`src/rtl/reaction_arena_if.sv`:
```
// reaction_arena_if: button inputs and display/status outputs of the reaction game core.
interface reaction_arena_if #(
   parameter int NUM_PLAYERS = 2,
   parameter int TIME_W      = 14
);
   localparam int PID_W = (NUM_PLAYERS > 1) ? $clog2(NUM_PLAYERS) : 1;
   logic                   start_btn;
   logic [NUM_PLAYERS-1:0] react_btn;
   logic                   led_go;
   logic [2:0]             state_out;
   logic                   result_valid;
   logic [PID_W-1:0]       winner_id;
   logic [TIME_W-1:0]      time_ms;
   logic [NUM_PLAYERS-1:0] error_mask;
   logic [TIME_W-1:0]      best_ms;
   modport master (
      output start_btn, react_btn,
      input  led_go, state_out, result_valid, winner_id, time_ms, error_mask, best_ms
   );
   modport slave (
      input  start_btn, react_btn,
      output led_go, state_out, result_valid, winner_id, time_ms, error_mask, best_ms
   );
endinterface

```
`src/rtl/reaction_arena.sv`:
```
// reaction_arena: multi-player reaction timer with LFSR delay, false-start detection,
// timeout and best-time tracking.
module reaction_arena #(
   parameter int          NUM_PLAYERS     = 2,
   parameter int          TICK_DIV        = 50000,
   parameter int          TIME_W          = 14,
   parameter int          MAX_MS          = 9999,
   parameter int          DELAY_MIN_MS    = 1000,
   parameter int          DELAY_SPAN_BITS = 11,
   parameter logic [15:0] LFSR_SEED       = 16'hACE1
) (
   input logic          clk,
   input logic          reset,
   reaction_arena_if.slave bus
);
   localparam int PID_W = (NUM_PLAYERS > 1) ? $clog2(NUM_PLAYERS) : 1;
   localparam int PRE_W = $clog2(TICK_DIV);
   localparam logic [2:0] S_IDLE    = 3'd0;
   localparam logic [2:0] S_ARMED   = 3'd1;
   localparam logic [2:0] S_GO      = 3'd2;
   localparam logic [2:0] S_RESULT  = 3'd3;
   localparam logic [2:0] S_FOUL    = 3'd4;
   localparam logic [2:0] S_TIMEOUT = 3'd5;

   logic                   r_start_q;
   logic [NUM_PLAYERS-1:0] r_react_q;
   logic [2:0]             r_state;
   logic                   r_led_go;
   logic                   r_result_valid;
   logic [PID_W-1:0]       r_winner;
   logic [TIME_W-1:0]      r_time;
   logic [NUM_PLAYERS-1:0] r_mask;
   logic [TIME_W-1:0]      r_best;
   logic [15:0]            r_lfsr;
   logic [PRE_W-1:0]       r_presc;
   logic [TIME_W-1:0]      r_delay;
   logic [TIME_W-1:0]      r_elapsed;

   logic                   w_start_rise;
   logic [NUM_PLAYERS-1:0] w_react_rise;
   logic                   w_tick;
   logic                   w_begin;
   logic [15:0]            w_lfsr_next;
   logic [2:0]             w_nxt;
   logic [PID_W-1:0]       w_win;

   assign w_start_rise = bus.start_btn & ~r_start_q;
   assign w_react_rise = bus.react_btn & ~r_react_q;
   assign w_tick       = r_presc == PRE_W'(TICK_DIV - 1);
   assign w_lfsr_next  = {r_lfsr[14:0], r_lfsr[15] ^ r_lfsr[13] ^ r_lfsr[12] ^ r_lfsr[10]};
   assign w_begin      = w_start_rise && (r_state == S_IDLE || r_state == S_RESULT ||
                                          r_state == S_FOUL || r_state == S_TIMEOUT);

   // A false start outranks the GO transition that would happen on the same cycle.
   always_comb begin
      w_nxt = r_state;
      if (w_begin)
         w_nxt = S_ARMED;
      else if (r_state == S_ARMED)
         w_nxt = |w_react_rise ? S_FOUL : (w_tick && r_delay == TIME_W'(1)) ? S_GO : S_ARMED;
      else if (r_state == S_GO)
         w_nxt = |w_react_rise ? S_RESULT :
                 (w_tick && r_elapsed == TIME_W'(MAX_MS - 1)) ? S_TIMEOUT : S_GO;
   end

   always_comb begin
      w_win = '0;
      for (int i = NUM_PLAYERS - 1; i >= 0; i--)
         if (w_react_rise[i]) w_win = PID_W'(i);
   end

   always_ff @(posedge clk) begin
      if (reset) begin
         r_start_q      <= 1'b0;
         r_react_q      <= '0;
         r_state        <= S_IDLE;
         r_led_go       <= 1'b0;
         r_result_valid <= 1'b0;
         r_winner       <= '0;
         r_time         <= '0;
         r_mask         <= '0;
         r_best         <= TIME_W'(MAX_MS);
         r_lfsr         <= LFSR_SEED;
         r_presc        <= '0;
         r_delay        <= '0;
         r_elapsed      <= '0;
      end else begin
         r_start_q      <= bus.start_btn;
         r_react_q      <= bus.react_btn;
         r_state        <= w_nxt;
         r_led_go       <= w_nxt == S_GO;
         r_result_valid <= w_nxt == S_RESULT;
         r_presc        <= (w_tick || (w_nxt != r_state && (w_nxt == S_ARMED || w_nxt == S_GO)))
                           ? '0 : r_presc + 1'b1;
         r_elapsed      <= (r_state != S_GO) ? '0 : w_tick ? r_elapsed + 1'b1 : r_elapsed;
         if (w_begin) begin
            r_lfsr  <= w_lfsr_next;
            r_delay <= TIME_W'(DELAY_MIN_MS) + TIME_W'(w_lfsr_next[DELAY_SPAN_BITS-1:0]);
            r_mask  <= '0;
         end
         if (r_state == S_ARMED && w_tick)
            r_delay <= r_delay - 1'b1;
         if (r_state == S_ARMED && w_nxt == S_FOUL)
            r_mask <= w_react_rise;
         if (r_state == S_GO && w_nxt == S_RESULT) begin
            r_winner <= w_win;
            r_time   <= r_elapsed;
            r_best   <= (r_elapsed < r_best) ? r_elapsed : r_best;
         end
         if (r_state == S_GO && w_nxt == S_TIMEOUT)
            r_time <= TIME_W'(MAX_MS);
      end
   end

   assign bus.led_go       = r_led_go;
   assign bus.state_out    = r_state;
   assign bus.result_valid = r_result_valid;
   assign bus.winner_id    = r_winner;
   assign bus.time_ms      = r_time;
   assign bus.error_mask   = r_mask;
   assign bus.best_ms      = r_best;
endmodule

```
`src/flat_wrapper.sv`:
```
// flat-port wrapper written by rule: the top's interface ports become plain ports
module reaction_arena_flat 
#(
   parameter int          NUM_PLAYERS     = 2,
   parameter int          TICK_DIV        = 50000,
   parameter int          TIME_W          = 14,
   parameter int          MAX_MS          = 9999,
   parameter int          DELAY_MIN_MS    = 1000,
   parameter int          DELAY_SPAN_BITS = 11,
   parameter logic [15:0] LFSR_SEED       = 16'hACE1
)
  (clk, reset, bus_start_btn, bus_react_btn, bus_led_go, bus_state_out, bus_result_valid, bus_winner_id, bus_time_ms, bus_error_mask, bus_best_ms);
  reaction_arena_if #(.NUM_PLAYERS(NUM_PLAYERS), .TIME_W(TIME_W)) bus_i ();
  input logic clk;
  input logic reset;
  input wire logic [$bits(bus_i.start_btn)-1:0] bus_start_btn;
  input wire logic [$bits(bus_i.react_btn)-1:0] bus_react_btn;
  output wire logic [$bits(bus_i.led_go)-1:0] bus_led_go;
  output wire logic [$bits(bus_i.state_out)-1:0] bus_state_out;
  output wire logic [$bits(bus_i.result_valid)-1:0] bus_result_valid;
  output wire logic [$bits(bus_i.winner_id)-1:0] bus_winner_id;
  output wire logic [$bits(bus_i.time_ms)-1:0] bus_time_ms;
  output wire logic [$bits(bus_i.error_mask)-1:0] bus_error_mask;
  output wire logic [$bits(bus_i.best_ms)-1:0] bus_best_ms;
  assign bus_i.start_btn = bus_start_btn;
  assign bus_i.react_btn = bus_react_btn;
  assign bus_led_go = bus_i.led_go;
  assign bus_state_out = bus_i.state_out;
  assign bus_result_valid = bus_i.result_valid;
  assign bus_winner_id = bus_i.winner_id;
  assign bus_time_ms = bus_i.time_ms;
  assign bus_error_mask = bus_i.error_mask;
  assign bus_best_ms = bus_i.best_ms;
  reaction_arena #(.NUM_PLAYERS(NUM_PLAYERS), .TICK_DIV(TICK_DIV), .TIME_W(TIME_W), .MAX_MS(MAX_MS), .DELAY_MIN_MS(DELAY_MIN_MS), .DELAY_SPAN_BITS(DELAY_SPAN_BITS), .LFSR_SEED(LFSR_SEED)) u_core (.clk(clk), .reset(reset), .bus(bus_i));
endmodule
```
`config.mk`:
```
export PLATFORM = asap7
export DESIGN_NAME = reaction_arena_flat
export DESIGN_NICKNAME = d
export VERILOG_FILES = /design/src/rtl/reaction_arena_if.sv /design/src/rtl/reaction_arena.sv /design/src/flat_wrapper.sv
export SDC_FILE = /design/constraint.sdc
export NUM_CORES = 1
export LEC_CHECK = 0
export ABC_AREA = 1
export ABC_CLOCK_PERIOD_IN_PS = 300
export BUFFER_PORTS_ARGS = -buffer_cell BUFx4_ASAP7_75t_R
export CORE_MARGIN = 1
export CORE_UTILIZATION = 60
export CORNER = BC
export DETAILED_ROUTE_END_ITERATION = 16
export PLACE_DENSITY = 0.89
export SYNTH_ARGS = -nofsm -noshare
export SYNTH_HDL_FRONTEND = slang
export SYNTH_SLANG_ARGS = --single-unit
```
`constraint.sdc`:
```
# times in ps, capacitances in fF
create_clock -name clk -period 300 [get_ports clk]
set_clock_uncertainty 5 [all_clocks]
set_input_delay 45 -clock clk [delete_from_list [all_inputs] [get_ports clk]]
set_output_delay 45 -clock clk [all_outputs]
set_load 2 [all_outputs]
```
`asap7_excerpts/config.mk`:
```
# Excerpt of asap7/config.mk
# The design's config.mk overrides what is set with ?=.
export DONT_USE_CELLS          = *x1p*_ASAP7* *xp*_ASAP7*
export DONT_USE_CELLS          += SDF* ICG*
export IO_PLACER_H             ?= M4
export IO_PLACER_V             ?= M5
export PLACE_DENSITY ?= 0.60
export MIN_ROUTING_LAYER       ?= M2
export MIN_CLK_ROUTING_LAYER   ?= M4
export MAX_ROUTING_LAYER       ?= M7
```
`asap7_excerpts/tech.lef`:
```
# Excerpt of asap7/lef/asap7_tech_1x_201209.lef
LAYER M1
  TYPE ROUTING ;
  DIRECTION VERTICAL ;
  PITCH 0.036 ;
  WIDTH 0.018 ;
END M1
LAYER M2
  TYPE ROUTING ;
  DIRECTION HORIZONTAL ;
  WIDTH 0.018 ;
  PITCH 0.045 0.036 ;
END M2
LAYER M3
  TYPE ROUTING ;
  DIRECTION VERTICAL ;
  PITCH 0.036 ;
  WIDTH 0.018 ;
END M3
LAYER M4
  TYPE ROUTING ;
  DIRECTION HORIZONTAL ;
  PITCH 0.048 ;
  WIDTH 0.024 ;
END M4
LAYER M5
  TYPE ROUTING ;
  DIRECTION VERTICAL ;
  PITCH 0.048 ;
  WIDTH 0.024 ;
END M5
LAYER M6
  TYPE ROUTING ;
  DIRECTION HORIZONTAL ;
  PITCH 0.064 ;
  WIDTH 0.032 ;
END M6
LAYER M7
  TYPE ROUTING ;
  DIRECTION VERTICAL ;
  PITCH 0.064 ;
  WIDTH 0.032 ;
  TYPE ROUTING ;
  DIRECTION VERTICAL ;
END M7
# Excerpt of asap7/lef/asap7sc7p5t_28_R_1x_220121a.lef
SITE asap7sc7p5t
  CLASS CORE ;
  SIZE 0.054 BY 0.270 ;
END asap7sc7p5t
```
`asap7_excerpts/setRC.tcl`:
```
# Excerpt of asap7/setRC.tcl
# kohm/um and fF/um, for estimates until the routed wires are extracted.
set_layer_rc -layer M2 -resistance 4.62311E-02 -capacitance 1.84542E-01
set_layer_rc -layer M3 -resistance 3.63251E-02 -capacitance 1.53955E-01
set_layer_rc -layer M4 -resistance 2.03083E-02 -capacitance 1.89434E-01
set_layer_rc -layer M5 -resistance 1.93005E-02 -capacitance 1.71593E-01
set_layer_rc -layer M6 -resistance 1.18619E-02 -capacitance 1.76146E-01
set_layer_rc -layer M7 -resistance 1.25311E-02 -capacitance 1.47030E-01
set_wire_rc -signal -resistance 3.23151E-02 -capacitance 1.73323E-01
set_wire_rc -clock -resistance 5.13971E-02 -capacitance 1.44549E-01
```
`asap7_excerpts/cells.lib`:
```
/* An excerpt, not the whole library; the values are those that the flow read. Cells: for some kinds
   of gate, the type with the most instances after synthesis of the first run. Some cells of the
   worst setup path after synthesis of the first run are included. Some of that path's arcs have
   their delay table, in full. All files have the units and conditions of the first. Other cells,
   attributes and tables are omitted. */
/* asap7/lib/NLDM/asap7sc7p5t_INVBUF_RVT_FF_nldm_220122.lib.gz */
library (asap7sc7p5t_INVBUF_RVT_FF_nldm_211120) {
  delay_model : table_lookup;
  capacitive_load_unit (1,ff);
  leakage_power_unit : "1pW";
  time_unit : "1ps";
  voltage_unit : "1V";
  nom_temperature : 0;
  nom_voltage : 0.77;
  operating_conditions (PVT_0P77V_0C) {
    process : 1;
    temperature : 0;
    voltage : 0.77;
  }
  cell (INVx1_ASAP7_75t_R) {
    area : 0.04374;
    leakage_power () {
      value : 32.6162;
    }
    pin (Y) {
      direction : output;
      function : "!A";
      max_capacitance : 46.08;
    }
    pin (A) {
      direction : input;
      capacitance : 0.683716;
    }
  }
}
/* asap7/lib/NLDM/asap7sc7p5t_SIMPLE_RVT_FF_nldm_211120.lib.gz */
library (asap7sc7p5t_SIMPLE_RVT_FF_nldm_250407) {
  lu_table_template (delay_template_7x7) {
    variable_1 : input_net_transition;
    variable_2 : total_output_net_capacitance;
  }
  cell (NAND2x1_ASAP7_75t_R) {
    area : 0.08748;
    cell_leakage_power : 73.0228;
    leakage_power () {
      value : 73.0228;
    }
    pin (Y) {
      direction : output;
      function : "(!A) + (!B)";
      max_capacitance : 46.08;
      timing () {
        related_pin : "A";
        timing_sense : negative_unate;
        timing_type : combinational;
        cell_rise (delay_template_7x7) {
          index_1 ("5, 10, 20, 40, 80, 160, 320");
          index_2 ("0.72, 1.44, 2.88, 5.76, 11.52, 23.04, 46.08");
          values ( \
            "7.75494, 9.7572, 13.6493, 21.2951, 36.4812, 66.7706, 127.311", \
            "9.39398, 11.4082, 15.3268, 23.0008, 38.2052, 68.507, 129.047", \
            "12.2943, 14.6909, 18.764, 26.4519, 41.6977, 72.0438, 132.584", \
            "16.4925, 19.5726, 24.8797, 33.49, 48.736, 79.0879, 139.679", \
            "22.6271, 26.6672, 33.6571, 44.9163, 62.784, 93.2773, 153.858", \
            "31.9254, 37.2873, 46.4897, 61.2265, 84.8613, 121.191, 182.38", \
            "47.13, 54.009, 65.6682, 85.2453, 116.418, 164.373, 238.201" \
          );
        }
      }
    }
    pin (A) {
      direction : input;
      capacitance : 1.07898;
    }
    pin (B) {
      direction : input;
      capacitance : 1.08055;
    }
  }
  cell (NOR2x1_ASAP7_75t_R) {
    area : 0.08748;
    cell_leakage_power : 45.8729;
    leakage_power () {
      value : 45.8729;
    }
    pin (Y) {
      direction : output;
      function : "(!A * !B)";
      max_capacitance : 46.08;
    }
    pin (A) {
      direction : input;
      capacitance : 1.08944;
    }
    pin (B) {
      direction : input;
      capacitance : 1.10419;
    }
  }
}
/* asap7/lib/NLDM/asap7sc7p5t_SEQ_RVT_FF_nldm_220123.lib */
library (asap7sc7p5t_SEQ_RVT_FF_nldm_220123) {
  lu_table_template (delay_template_7x7) {
    variable_1 : input_net_transition;
    variable_2 : total_output_net_capacitance;
  }
  cell (DFFHQNx1_ASAP7_75t_R) {
    area : 0.2916;
    leakage_power () {
      value : 150.698;
    }
    pin (QN) {
      direction : output;
      function : "IQN";
      max_capacitance : 46.08;
      timing () {
        related_pin : "CLK";
        timing_sense : non_unate;
        timing_type : rising_edge;
        cell_rise (delay_template_7x7) {
          index_1 ("5, 10, 20, 40, 80, 160, 320");
          index_2 ("0.72, 1.44, 2.88, 5.76, 11.52, 23.04, 46.08");
          values ( \
            "33.7549, 37.0862, 42.5329, 51.6495, 67.6078, 98.0141, 158.312", \
            "35.3278, 38.6193, 44.0722, 53.2093, 69.1807, 99.5755, 159.863", \
            "37.8917, 41.225, 46.6707, 55.7888, 71.7458, 102.15, 162.447", \
            "41.5975, 44.9369, 50.3807, 59.4977, 75.4545, 105.863, 166.15", \
            "46.4214, 49.7606, 55.2055, 64.3239, 80.2705, 110.691, 170.977", \
            "52.6827, 56.0193, 61.4665, 70.5944, 86.5556, 116.977, 177.287", \
            "60.1412, 63.481, 68.9239, 78.0464, 94.0076, 124.42, 184.711" \
          );
        }
      }
    }
    pin (CLK) {
      direction : input;
      capacitance : 0.52201;
    }
    pin (D) {
      direction : input;
      capacitance : 0.62135;
    }
    ff (IQN,IQNN) {
      clocked_on : "CLK";
      next_state : "!D";
    }
  }
}
```
-- Word-level counts from Yosys, hierarchy flattened
Cells that the tools add are included.
- output and inout port bits: 36
- register bits: 99
- bits in latches: 0
- memory bits (read-only): 0
- word-level logic and storage cells: 78
- bits of input ports: 5
- memories kept: 0
- memory bits (writable): 0
- equality and inequality tests: 15
- shift-type cells: 0
- multipliers: 0
- magnitude comparators: 1
- muxes and demuxes: 15
- $add $sub $neg: 4
- divide/modulo/power cells: 0
- reductions and logical operators: 22
- bitwise logic cells: 7
- operators by type and width (cell ; count):
    two-way mux 14 bit ; 4
    two-way mux 3 bit ; 6
    adder 16 x 1 -> 16 bit (second input constant) ; 1
    == test 16 bit (second input constant) ; 1
    adder 14 x 1 -> 14 bit (second input constant) ; 1
    == test 14 x 1 -> 1 bit (second input constant) ; 1
    == test 14 bit (second input constant) ; 1
    < comparator 14 bit ; 1
    subtractor 14 x 1 -> 14 bit (second input constant) ; 1
    adder 10 x 11 -> 12 bit (first input constant) ; 1
    == test 3 x 2 -> 1 bit (second input constant) ; 4
    == test 3 bit (second input constant) ; 4
    logical AND 1 bit ; 8
    OR reduction 2 bit ; 4
    == test 3 x 1 -> 1 bit (second input constant) ; 2
    two-way mux 2 bit ; 3
    nonzero test 2 bit ; 3
    logical OR 1 bit ; 5
    logical NOT 3 bit ; 1
    != test 3 x 2 -> 1 bit (second input constant) ; 1
    != test 3 bit ; 1
    bitwise XOR 1 bit ; 3
    bitwise AND 2 bit ; 1
    two-way mux 1 bit ; 2
    other kinds (4) ; 4

-- Longest topological paths before layout
Gate-level depths: netlist of the first run.
- depth after elaboration: 12
- gate-level depth with buffers: 15
- gate-level depth less buffers: 14

-- Worst setup path before layout of the first run
Ideal clock, no wire load.
- path type: register to register
- start point: register u_core.r_presc[0]
- end point: register u_core.r_best[0] (netlist: u_core.bus.best_ms[0])
- stages on the path, launching flop included: 13
- setup slack: 18.0 ps
- library setup time: 15.4 ps
- arrival time: 261.6 ps
- required time: 279.6 ps
- path buffers: 0
- clock period less this slack: 282.0 ps
- cells stage by stage: DFFHQNx1 NOR2x2 NAND2x1 NOR2x1 NAND2x1 OAI21x1 NAND2x1 NOR2x2 NAND2x2 NOR2x2 INVx3 NAND2x1 NAND2x1
- longest elaborated chain between the ends: 10
- elaborated cells between the ends (all ways): 13
- those cells by class: eq/ne: 2; mux: 7; reduce/logical: 4
- ends and longest elaborated chain (item ; line ; RTL):
    start: declaration ; reaction_arena.sv:35 ; logic [PRE_W-1:0] r_presc;
    start signal: assignment ; reaction_arena.sv:93 ; r_presc <= (w_tick || (w_nxt != r_state && (w_nxt == S_ARMED || w_nxt == S_GO)))
    == test 16 bit * ; reaction_arena.sv:49 ; assign w_tick = r_presc == PRE_W'(TICK_DIV - 1);
    logical AND 1 bit ; reaction_arena.sv:63 ; (w_tick && r_elapsed == TIME_W'(MAX_MS - 1)) ? S_TIMEOUT : S_GO;
    two-way mux 3 bit ; reaction_arena.sv:63 ;
    two-way mux 3 bit ; reaction_arena.sv:62 ; w_nxt = |w_react_rise ? S_RESULT :
    two-way mux 3 bit ; reaction_arena.sv:61 ; else if (r_state == S_GO)
    two-way mux 3 bit * ; reaction_arena.sv:59 ; else if (r_state == S_ARMED)
    two-way mux 3 bit * ; reaction_arena.sv:57 ; if (w_begin)
    == test 3 x 2 -> 1 bit * ; reaction_arena.sv:105 ; if (r_state == S_GO && w_nxt == S_RESULT) begin
    logical AND 1 bit * ; reaction_arena.sv:105 ;
    AND reduction 2 bit (no source line) * ; - ;
    end signal: assignment ; reaction_arena.sv:82 ; r_best <= TIME_W'(MAX_MS);
    end signal: assignment ; reaction_arena.sv:108 ; r_best <= (r_elapsed < r_best) ? r_elapsed : r_best;
    end: declaration ; reaction_arena.sv:33 ; logic [TIME_W-1:0] r_best;
Mark *: on every way between the ends. The rest lies on a longest branch, timed or not.
A chain may end at the register's enable or synchronous reset.

-- Final worst setup path of the first run
- start point: register u_core.r_presc[8]
- end point: register u_core.r_presc[5]
- longest elaborated chain between the ends: 12
- elaborated cells between the ends (all ways): 17
- those cells by class: eq/ne: 4; mux: 7; reduce/logical: 6
- ends and longest elaborated chain (item ; line):
    == test 16 bit * ; reaction_arena.sv:49
    logical AND 1 bit ; reaction_arena.sv:63
    two-way mux 3 bit ; reaction_arena.sv:63
    two-way mux 3 bit ; reaction_arena.sv:62
    two-way mux 3 bit ; reaction_arena.sv:61
    two-way mux 3 bit ; reaction_arena.sv:59
    two-way mux 3 bit ; reaction_arena.sv:57
    == test 3 x 1 -> 1 bit / == test 3 x 2 -> 1 bit (equally long branches) ; reaction_arena.sv:93
    logical OR 1 bit ; reaction_arena.sv:93
    logical AND 1 bit ; reaction_arena.sv:93
    logical OR 1 bit * ; reaction_arena.sv:93
    OR reduction 2 bit (no source line) * ; -
Marked as above.

-- The excerpt's cells in the synthesized netlist of the first run
- instances and area (library cell ; count ; area of all instances (sq um)):
    INVx1 ; 103 ; 4.505
    DFFHQNx1 ; 99 ; 28.868
    NAND2x1 ; 91 ; 7.961
    NOR2x1 ; 70 ; 6.124
    types not in the excerpt (29) ; 313 ; 33.986
    all cells ; 676 ; 81.444

-- Worst setup path after synthesis of the first run, arc by arc
Ideal clock, no wire load.
- path type: register to register
- launch clock arrival: 0.0 ps
- arc by arc (library cell ; timing arc ; edge in and out ; input slew (ps) ; load (fF) ; cell delay (ps)):
    DFFHQNx1 ; CLK -> QN ; rise -> rise ; 0.0 ; 3.80 ; 43.9
    NOR2x2 ; A -> Y ; rise -> fall ; 31.0 ; 3.21 ; 15.6
    NAND2x1 ; A -> Y ; fall -> rise ; 17.5 ; 3.71 ; 20.1
    NOR2x1 ; A -> Y ; rise -> fall ; 28.4 ; 1.08 ; 13.4
    NAND2x1 ; B -> Y ; fall -> rise ; 14.5 ; 2.18 ; 13.4
    OAI21x1 ; A2 -> Y ; rise -> fall ; 18.8 ; 1.08 ; 9.1
    NAND2x1 ; B -> Y ; fall -> rise ; 15.5 ; 8.08 ; 29.6
    NOR2x2 ; A -> Y ; rise -> fall ; 53.5 ; 8.66 ; 28.6
    NAND2x2 ; B -> Y ; fall -> rise ; 34.9 ; 9.47 ; 27.2
    NOR2x2 ; A -> Y ; rise -> fall ; 35.9 ; 7.65 ; 23.4
    INVx3 ; A -> Y ; fall -> rise ; 31.0 ; 8.63 ; 18.7
    NAND2x1 ; B -> Y ; rise -> fall ; 24.1 ; 1.05 ; 9.0
    NAND2x1 ; A -> Y ; fall -> rise ; 11.7 ; 0.62 ; 9.6
- arrival time: 261.6 ps
- required time: 279.6 ps
- setup slack: 18.0 ps

==> impl_metrics.env, run 1 <==
export IMPL_clk_path_buf_depth=2
export IMPL_num_rows=42
export IMPL_syn_cell_area_um2=81.44
export IMPL_async_flop_share_pct=0
export IMPL_grt_pass1_wl_mm=2.326
export IMPL_synth_top_area_share_pct=35.45
export IMPL_vdd_ir_drop_max_uv=3961
export IMPL_rsz0062_at_grt="no"
export IMPL_crit_arrival_ps=318
export IMPL_fillers=645
export IMPL_setup_tns_ps=0
export IMPL_clkPwrFrac_pct=28.6
export IMPL_grt_max_degree=33
export IMPL_cts_root_buf="BUFx4"
export IMPL_grt_ovfl_total=0
export IMPL_area_growth_pct=10.92
export IMPL_status="complete, no violations"
export IMPL_p_per_area_nw_per_um2=11410
export IMPL_antenna_cells=0
export IMPL_synth_top_flop_cell="DFFHQNx1"
export IMPL_vias_per_cell=6.775
export IMPL_period_needed_ps=282.0
export IMPL_finalHoldViolCount=0
export IMPL_netlist_top_cell_by_area="DFFHQNx1"
export IMPL_coreArea_um2=131.7
export IMPL_end_kind="flop"
export IMPL_die_width_um=13.65
export IMPL_clock_fmax_mhz=3546
export IMPL_place_area_um2=88.03
export IMPL_syn_nets=681
export IMPL_leakage_nw=59.86
export IMPL_combPwrFrac_pct=19.0
export IMPL_path_clk_slew_ps=21
export IMPL_die_area_um2=186.3
export IMPL_clkSinkCount=99
export IMPL_first_pass_iters=2
export IMPL_postCtsHoldBufs=0
export IMPL_vias=5562
export IMPL_p_sw_share_pct=27.83
export IMPL_ys_types=33
export IMPL_yosysSeqAreaShare_pct=35.45
export IMPL_drtIter0Drc=122
export IMPL_critPathKind="flop to flop"
export IMPL_syn_avg_cell_area_um2=0.1205
export IMPL_die_y_um=13.65
export IMPL_io_buffers=40
export IMPL_gp_congestion=0.5568
export IMPL_maxCapViolCount=0
export IMPL_synth_ff_latch_count=99
export IMPL_power_mw=1.031
export IMPL_synth_common_cells="103 x INVx1, 99 x DFFHQNx1, 91 x NAND2x1"
export IMPL_ant_nets=0
export IMPL_max_slew_margin_pct=71.38
export IMPL_grt_usage_pct=9.844
export IMPL_whs_ps=6.799
export IMPL_min_period_over_period_pct=94.02
export IMPL_drive_gt1_share_pct=27.95
export IMPL_cts_buffers=9
export IMPL_start_util_pct=61.86
export IMPL_syn_inst=676
export IMPL_required_ps=336
export IMPL_multiInputGateArea_um2=45.77
export IMPL_regArea_um2=28.87
export IMPL_cts_tree="built"
export IMPL_place_hpwl_mm=1.096
export IMPL_ios=41
export IMPL_finalNetCount=738
export IMPL_start_kind="flop"
export IMPL_min_from="bus_react_btn[0]"
export IMPL_timing_rr_start="u_core.r_presc[8]"
export IMPL_cts_max_level=3
export IMPL_p_switching_mw=0.2869
export IMPL_p_int_mw=0.7438
export IMPL_final_cell_area_um2=90.34
export IMPL_pwr_share_seq_pct=52.4
export IMPL_avgRoutedWirePerCell_um=1.760
export IMPL_route_detailed_drc=0
export IMPL_maxSlewViolCount=0
export IMPL_hp_class="primary input to flop"
export IMPL_cp_startpoint="u_core.r_presc[8]"
export IMPL_worst_pin_slew_ps=91.59
export IMPL_ys_top_cells_by_area="DFFHQNx1 35%, NAND2x1 9.8%, NOR2x1 7.5%, AOI21x1 6.9%, INVx1 5.5%"
export IMPL_clkLatencyLatePin_ps=50
export IMPL_yosysMostFrequentCell="INVx1"
export IMPL_finalSetupViolations=0
export IMPL_ys_warn_count=1
export IMPL_crit_fanout=16
export IMPL_grt_pass1_vias=5249
export IMPL_r2r_slack_ps=18
export IMPL_finalWirelength_mm=1.445
## per-stage QoR
| step | utilization [%] | worst slack, ps | std cells |
|---|---|---|---|
| after detailed placement | 66.87 | 8.725 | 800 |
| after global placement | 66.87 | 12.38 | 800 |
| after global routing | 68.62 | 6.234 | 821 |
| after floorplan | - | 18.00 | 676 |
| final | 68.62 | 17.95 | 821 |
| after CTS | 68.16 | 9.130 | 815 |
## path summary, 6_finish.rpt
| kind | cells after the start | end |
|---|---|---|
| hold / removal | 2 | u_core.r_react_q[0] |
| setup / recovery | 13 | u_core.r_presc[5] |
| hold reg to reg | 1 | u_core.bus.time_ms[11] |
| setup reg to reg | 13 | u_core.r_presc[5] |
## cell families after synthesis
group                    synth area share [%]
XOR/XNOR                                6.105
buffers and inverters                   8.360
AO/OA/AOI/OAI                           22.16
adder cells (fa/ha/maj)                0.9667
flip-flops                              35.45
AND/OR/NAND/NOR                         26.96
## layout by cell type (no fill, tap or decap), types with 2 or more instances in the layout
| cell | Yosys | routed |
|---|---|---|
| AND3x1 | 29 | 29 |
| BUFx12 | 0 | 2 |
| BUFx6f | 3 | 2 |
| DFFHQNx1 | 99 | 99 |
| OR4x1 | 4 | 4 |
| INVx1 | 103 | 102 |
| NOR2x1 | 70 | 70 |
| OR2x2 | 4 | 4 |
| XOR2x2 | 24 | 24 |
| INVx3 | 2 | 4 |
| BUFx3 | 5 | 27 |
| INVx2 | 1 | 2 |
| OAI21x1 | 22 | 22 |
| AOI211x1 | 2 | 2 |
| AO21x1 | 42 | 42 |
| XNOR2x2 | 7 | 7 |
| AND4x1 | 8 | 8 |
| AND2x2 | 24 | 24 |
| OAI22x1 | 2 | 2 |
| NAND3x1 | 3 | 3 |
| NOR2x2 | 3 | 3 |
| BUFx4 | 0 | 49 |
| NOR3x1 | 3 | 3 |
| OA211x2 | 4 | 4 |
| AOI21x1 | 48 | 48 |
| NAND2x1 | 91 | 91 |
| MAJx2 | 6 | 6 |
| OA21x2 | 44 | 44 |
| AO32x1 | 4 | 4 |
## layout make-up
type                    count  share of cell area (%)
clock buffers              12                   1.614
clock inverters             3                  0.2744
inverters                 107                   5.326
multi-input cells         447                   50.66
flip-flops and latches     99                   31.96
well taps                  84                   2.711
repair buffers             69                   7.456
## flip-flops by register name (all words and copies together) (netlist names)
register and cells:
u_core.bus.best_ms 14, u_core.bus.error_mask 2, u_core.bus.led_go 1, u_core.bus.result_valid 1, u_core.bus.state_out 3, u_core.bus.time_ms 14
u_core.bus.winner_id 1, u_core.r_delay 14, u_core.r_elapsed 14, u_core.r_lfsr 16, u_core.r_presc 16, u_core.r_react_q 2
u_core.r_start_q 1
## repair_timing
item,CTS,global route
endpoints found under the setup margin,0,9
setup buffers,0,6
resized for setup,0,1
## routing by layer
metal | vias to the layer above | track usage (%) | routed length (um)
M7 | - | 0 | 0
M6 | 0 | 0 | 0
M5 | 0 | 3.108 | 31
M4 | 28 | 2.296 | 141
M3 | 285 | 21.04 | 754
M2 | 2981 | 21.21 | 518
M1 | 2268 | - | -
## worst max-delay path, cell delays in order (launching register included)
cell      delay, ps
DFFHQNx1         49
INVx1            17
NAND2x1          17
NOR2x1           12
NAND2x1          10
NOR2x1           29
NAND3x1          30
INVx1            13
OAI21x1          16
NOR2x1           17
AOI21x1          14
OAI21x1           9
BUFx6f           22
NOR2x1            9
## power groups by stage
stage               Sequential [mW]  Combinational (mW)  Clock (mW)
CTS                           0.541               0.195       0.296
detailed placement            0.561               0.194           0
finish                        0.540               0.196       0.295
global route                  0.542               0.204       0.309
global placement              0.560               0.191           0
floorplan                     0.559               0.176           0
(Power assumes the default switching activity.)
==> inputs of run 2 (changes only) <==
- ABC_CLOCK_PERIOD_IN_PS: 300 -> 250
- CORE_UTILIZATION: 60 -> 33
- PLACE_DENSITY: 0.89 -> 0.61
- clock period: 300 -> 250 ps (I/O delays scaled with it)
==> impl_metrics.env, run 2 (synthesis gave the netlist of run 1 again) <==
export IMPL_start_kind="flop"
export IMPL_maxCapViolCount=0
export IMPL_grt_ovfl_total=0
export IMPL_min_delay_worst_endpoint="u_core.r_react_q[0]"
export IMPL_finalNetCount=810
export IMPL_min_from="bus_react_btn[0]"
export IMPL_area_growth_pct=22.82
export IMPL_worst_pin_slew_ps=103.4
export IMPL_min_period_over_period_pct=98.90
export IMPL_cp_startpoint="u_core.r_presc[0]"
export IMPL_timing_rr_start="u_core.r_presc[0]"
export IMPL_required_ps=287
export IMPL_hp_class="primary input to flop"
export IMPL_clock_fmax_mhz=4045
export IMPL_wl_m3_um=741
export IMPL_layout_common_cells="101 x INVx1, 98 x DFFHQNx1, 84 x NAND2x1, 84 x BUFx3, 66 x NOR2x1"
export IMPL_grt_usage_pct=6.111
export IMPL_setup_tns_ps=0
export IMPL_clkSinkCount=99
export IMPL_clk_path_buf_depth=2
export IMPL_antenna_cells=0
export IMPL_critPathSlowestCell="DFFHQNx1"
export IMPL_die_area_um2=313.6
export IMPL_status="complete, no violations"
export IMPL_grt_max_degree=33
export IMPL_holdPathStages=3
export IMPL_placed_cells=899
export IMPL_mostFrequentLayoutCell="INVx1"
export IMPL_instances_no_fill=924
export IMPL_vias_per_cell=6.073
export IMPL_cts_tree="built"
export IMPL_r2r_slack_ps=3
export IMPL_path_clk_slew_ps=25
export IMPL_drive_gt1_share_pct=36.05
export IMPL_period_needed_ps=247.2
export IMPL_start_util_pct=33.79
export IMPL_crit_fanout=7
export IMPL_cts_max_level=3
export IMPL_io_buffers=40
export IMPL_grt_pass1_vias=5343
export IMPL_wl_m2_um=694
export IMPL_whs_ps=7.702
export IMPL_ios=41
export IMPL_power_mw=1.325
export IMPL_finalSetupViolations=0
export IMPL_r2r_end="u_core.r_presc[1]"
export IMPL_place_hpwl_mm=1.207
export IMPL_avgRoutedWirePerCell_um=1.665
export IMPL_path_cells="NOR2x2 > BUFx6f > NAND2x2 > NOR2x1 > NAND2x1 > NOR2x1 > NAND3x1 > AOI21x1 > BUFx6f > AOI21x1 > NAND2x1 > NOR2x1 > OAI21x1 > BUFx6f > NOR2x1"
export IMPL_coreArea_um2=241.0
export IMPL_vias=5611
export IMPL_die_width_um=17.71
export IMPL_grt_pass1_wl_mm=2.517
export IMPL_num_rows=57
export IMPL_wl_m4_um=75
export IMPL_vdd_ir_drop_max_uv=4300
export IMPL_end_kind="flop"
export IMPL_rsz0062_at_grt="yes"
export IMPL_rr_worst_depth=15
export IMPL_ant_nets=0
export IMPL_drtIter0Drc=72
export IMPL_maxSlewViolCount=0
export IMPL_critPathKind="flop to flop"
export IMPL_route_detailed_drc=0
export IMPL_finalWirelength_mm=1.538
export IMPL_finalHoldViolCount=0
export IMPL_reg_largest_list="u_core.r_lfsr: 16 flops, u_core.r_presc: 16 flops"
export IMPL_utilization_pct=41.51
export IMPL_crit_arrival_ps=285
export IMPL_first_pass_iters=3
export IMPL_p_per_area_nw_per_um2=13240
export IMPL_leakage_nw=70.36
export IMPL_gp_congestion=0.5683
export IMPL_max_slew_margin_pct=67.70
export IMPL_cts_buffers=9
export IMPL_max_stage_delay_ps=47
export IMPL_die_y_um=17.71
export IMPL_cts_root_buf="BUFx4"
export IMPL_crit_top_cell="NOR2x1"
export IMPL_clkLatencyLatePin_ps=52
[run 2: per-stage QoR]
stage	cell area, um2	worst slack, ps
floorplan	82.03	-24.48
global placement	96.07	1.147
detailed placement	96.07	0.3129
CTS	99.17	1.441
global route	100.0	-7.178
finish	100.0	2.750
[run 2: final cells by class]
type	instances	area, um2
Inverter	107	4.855
Fill cell	1264	141.0
Clock buffer	10	1.356
Multi-Input combinational cell	447	46.47
Sequential cell	99	28.88
Timing Repair Buffer	141	13.62
Tap cell	114	3.324
Clock inverter	6	1.531
[run 2: worst max path at each step]
| stage | to | slack (ps) | depth (start not counted) |
|---|---|---|---|
| 3_3_place_gp | u_core.r_presc[7] | 1 | 13 |
| 3_5_place_dp | u_core.r_presc[7] | 0.3 | 14 |
| 6_report | u_core.r_presc[1] | 3 | 15 |
| 5_1_grt | u_core.r_presc[10] | -7 | 15 |
| 2_1_floorplan | u_core.bus.best_ms[7] | -24 | 14 |
| 4_1_cts | u_core.r_delay[11] | 1 | 12 |
[run 2: worst max-delay path, delay by kind of cell, from the launching register on]
kind            cells  cell delay (ps)
simple gates        9               92
buf+inv             3               53
flops               1               47
compound gates      3               38
[run 2: repair_timing]
item	CTS	global route
setup buffers	0	5
gates resized for setup	0	5
hold buffers	3	0
endpoints found under the hold margin	3	0
setup endpoints to repair	0	37
[run 2: power by group]
group	switching, mW	total (mW)	internal (mW)
sequential	0.0181	0.645	0.627
combinational	0.131	0.267	0.135
clock	0.247	0.413	0.166
[run 2: routing by layer]
metal	vias to the layer above	track usage [%]	part of all wire [%]
M5	0	1.551	1.8
M7	-	0	0
M4	34	1.366	4.9
M3	168	12.10	48
M1	2413	-	-
M6	0	0	0
M2	2996	14.73	45
==> inputs of run 3 (changes only) <==
==> constraint.sdc (replaced) <==
# times in ps, capacitances in fF
create_clock -name clk -period 250 [get_ports clk]
set_clock_uncertainty 5 [all_clocks]
set_input_delay 50 -clock clk [delete_from_list [all_inputs] [get_ports clk]]
set_output_delay 50 -clock clk [all_outputs]
set_load 2 [all_outputs]
==> impl_metrics.env, run 3 (synthesis gave the netlist of run 1 again) <==
export IMPL_mostFrequentLayoutCell="INVx1"
export IMPL_required_ps=288
export IMPL_status="complete, no violations"
export IMPL_grt_ovfl_total=0
export IMPL_period_needed_ps=246.1
export IMPL_area_growth_pct=22.91
export IMPL_drtIter0Drc=38
export IMPL_grt_usage_pct=6.166
export IMPL_end_kind="flop"
export IMPL_cts_max_level=3
export IMPL_top_layer_used="M5"
export IMPL_path_clk_slew_ps=22
export IMPL_avgRoutedWirePerCell_um=1.657
export IMPL_fillers=1227
export IMPL_grt_pass1_wl_mm=2.531
export IMPL_layout_common_cells="101 x INVx1, 98 x DFFHQNx1, 96 x BUFx3"
export IMPL_route_detailed_drc=0
export IMPL_num_rows=57
export IMPL_hp_class="primary input to flop"
export IMPL_max_slew_margin_pct=75.83
export IMPL_clock_fmax_mhz=4064
export IMPL_cp_startpoint="u_core.r_presc[12]"
export IMPL_crit_fanout=4
export IMPL_die_width_um=17.71
export IMPL_grt_max_degree=33
export IMPL_wl_m3_um=746
export IMPL_finalSetupViolations=0
export IMPL_clk_path_buf_depth=2
export IMPL_critPathCapture="u_core.r_presc[5]"
export IMPL_wl_m4_um=78
export IMPL_vias=5714
export IMPL_rr_worst_depth=15
export IMPL_vias_per_cell=6.144
export IMPL_cts_root_buf="BUFx4"
export IMPL_vdd_ir_drop_max_uv=3268
export IMPL_r2r_end="u_core.r_presc[5]"
export IMPL_start_util_pct=33.79
export IMPL_clkSinkCount=99
export IMPL_start_kind="flop"
export IMPL_timing_rr_start="u_core.r_presc[12]"
export IMPL_ant_nets=0
export IMPL_holdPathStages=2
export IMPL_io_buffers=40
export IMPL_crit_arrival_ps=284
export IMPL_maxCapViolCount=0
export IMPL_finalHoldViolCount=0
export IMPL_coreArea_um2=241.0
export IMPL_rsz0062_at_grt="yes"
export IMPL_antenna_cells=0
export IMPL_layout_setup_ws_ps=3.929
export IMPL_cts_tree="built"
export IMPL_die_area_um2=313.6
export IMPL_finalNetCount=816
export IMPL_p_per_area_nw_per_um2=13280
export IMPL_worst_pin_slew_ps=77.36
export IMPL_wl_m2_um=691
export IMPL_finalWirelength_mm=1.541
export IMPL_die_y_um=17.71
export IMPL_r2r_slack_ps=4
export IMPL_utilization_pct=41.54
export IMPL_drive_gt1_share_pct=36.76
export IMPL_leakage_nw=71.27
export IMPL_maxSlewViolCount=0
export IMPL_place_hpwl_mm=1.210
export IMPL_grt_pass1_vias=5326
export IMPL_cts_buffers=9
export IMPL_first_pass_iters=4
export IMPL_reg_largest_list="u_core.r_lfsr: 16 flops, u_core.r_presc: 16 flops"
export IMPL_clkLatencyLatePin_ps=51
export IMPL_critPathKind="flop to flop"
export IMPL_ios=41
export IMPL_dp_slack_ps=-8.805
export IMPL_min_period_over_period_pct=98.43
export IMPL_gp_congestion=0.5527
-- run 3: changes by cell type in the layout (fill, tap and decap cells not counted), sizes merged --
cell / change
BUF: +8
CKINVDC: -3
INV: +1
-- run 3: worst min-delay path by stage --
| stage | to | slack [ps] | from |
|---|---|---|---|
| 4_1_cts | u_core.r_react_q[0] | 8 | bus_react_btn[0] |
| 6_report | u_core.r_react_q[0] | 10 | bus_react_btn[0] |
| 5_1_grt | u_core.r_start_q | 7 | bus_start_btn |
| 3_5_place_dp | u_core.bus.time_ms[12] | 31 | u_core.bus.time_ms[12] |
| 2_1_floorplan | u_core.bus.time_ms[11] | 30 | u_core.bus.time_ms[11] |
| 3_3_place_gp | u_core.bus.time_ms[4] | 31 | u_core.bus.time_ms[4] |
-- run 3: cell type report --
cell class	instances	area (um2)	area share [%]
clock buffer	12	1.706	1.704
clock inverter	4	0.6561	0.6554
inverter	107	4.855	4.850
multi-input combinational	447	46.60	46.55
sequential	99	28.88	28.85
tap	114	3.324	3.321
timing repair buffer	147	14.08	14.07
-- run 3: what timing repair did --
item / CTS / global route
gates resized for setup: 0 / 10
setup buffers: 0 / 6
endpoints found under the setup margin: 0 / 40
hold buffers: 0 / 0
-- run 3: per-layer routing --
| layer | up-vias | GRT usage [%] |
|---|---|---|
| M1 | 2425 | - |
| M2 | 3063 | 15.00 |
| M3 | 192 | 12.04 |
| M4 | 34 | 1.661 |
| M5 | 0 | 1.335 |
| M6 | 0 | 0 |
| M7 | - | 0 |
-- run 3: through the flow --
step / cell area [um2] / setup TNS, ps / cells / hold WS [ps] / power [mW]
2_1_floorplan: 82.03 / -488.1 / 676 / 30.13 / 0.8837
3_3_place_gp: 96.65 / -83.44 / 907 / 31.06 / 0.9322
3_5_place_dp: 96.65 / -123.1 / 907 / 31.26 / 0.9337
4_1_cts: 99.01 / 0 / 923 / 8.396 / 1.334
5_1_grt: 100.1 / -66.41 / 930 / 7.012 / 1.369
6_report: 100.1 / 0 / 930 / 10.08 / 1.329
-- run 3: critical path, cell delays in order, from the launching register on --
cell,delay [ps]
DFFHQNx1,42
NAND2x1,19
INVx1,9
NAND2x1,9
NOR2x1,10
NAND2x1,13
NOR2x1,11
NAND3x1,11
AOI21x1,17
BUFx6f,18
AOI21x1,9
NAND2x1,8
NOR2x1,9
OAI21x1,14
BUFx3,22
NOR2x1,8
-- run 3: power breakdown --
group,internal (mW),switching [mW]
clock,0.191,0.224
sequential,0.627,0.0179
combinational,0.137,0.132
total,0.955,0.374
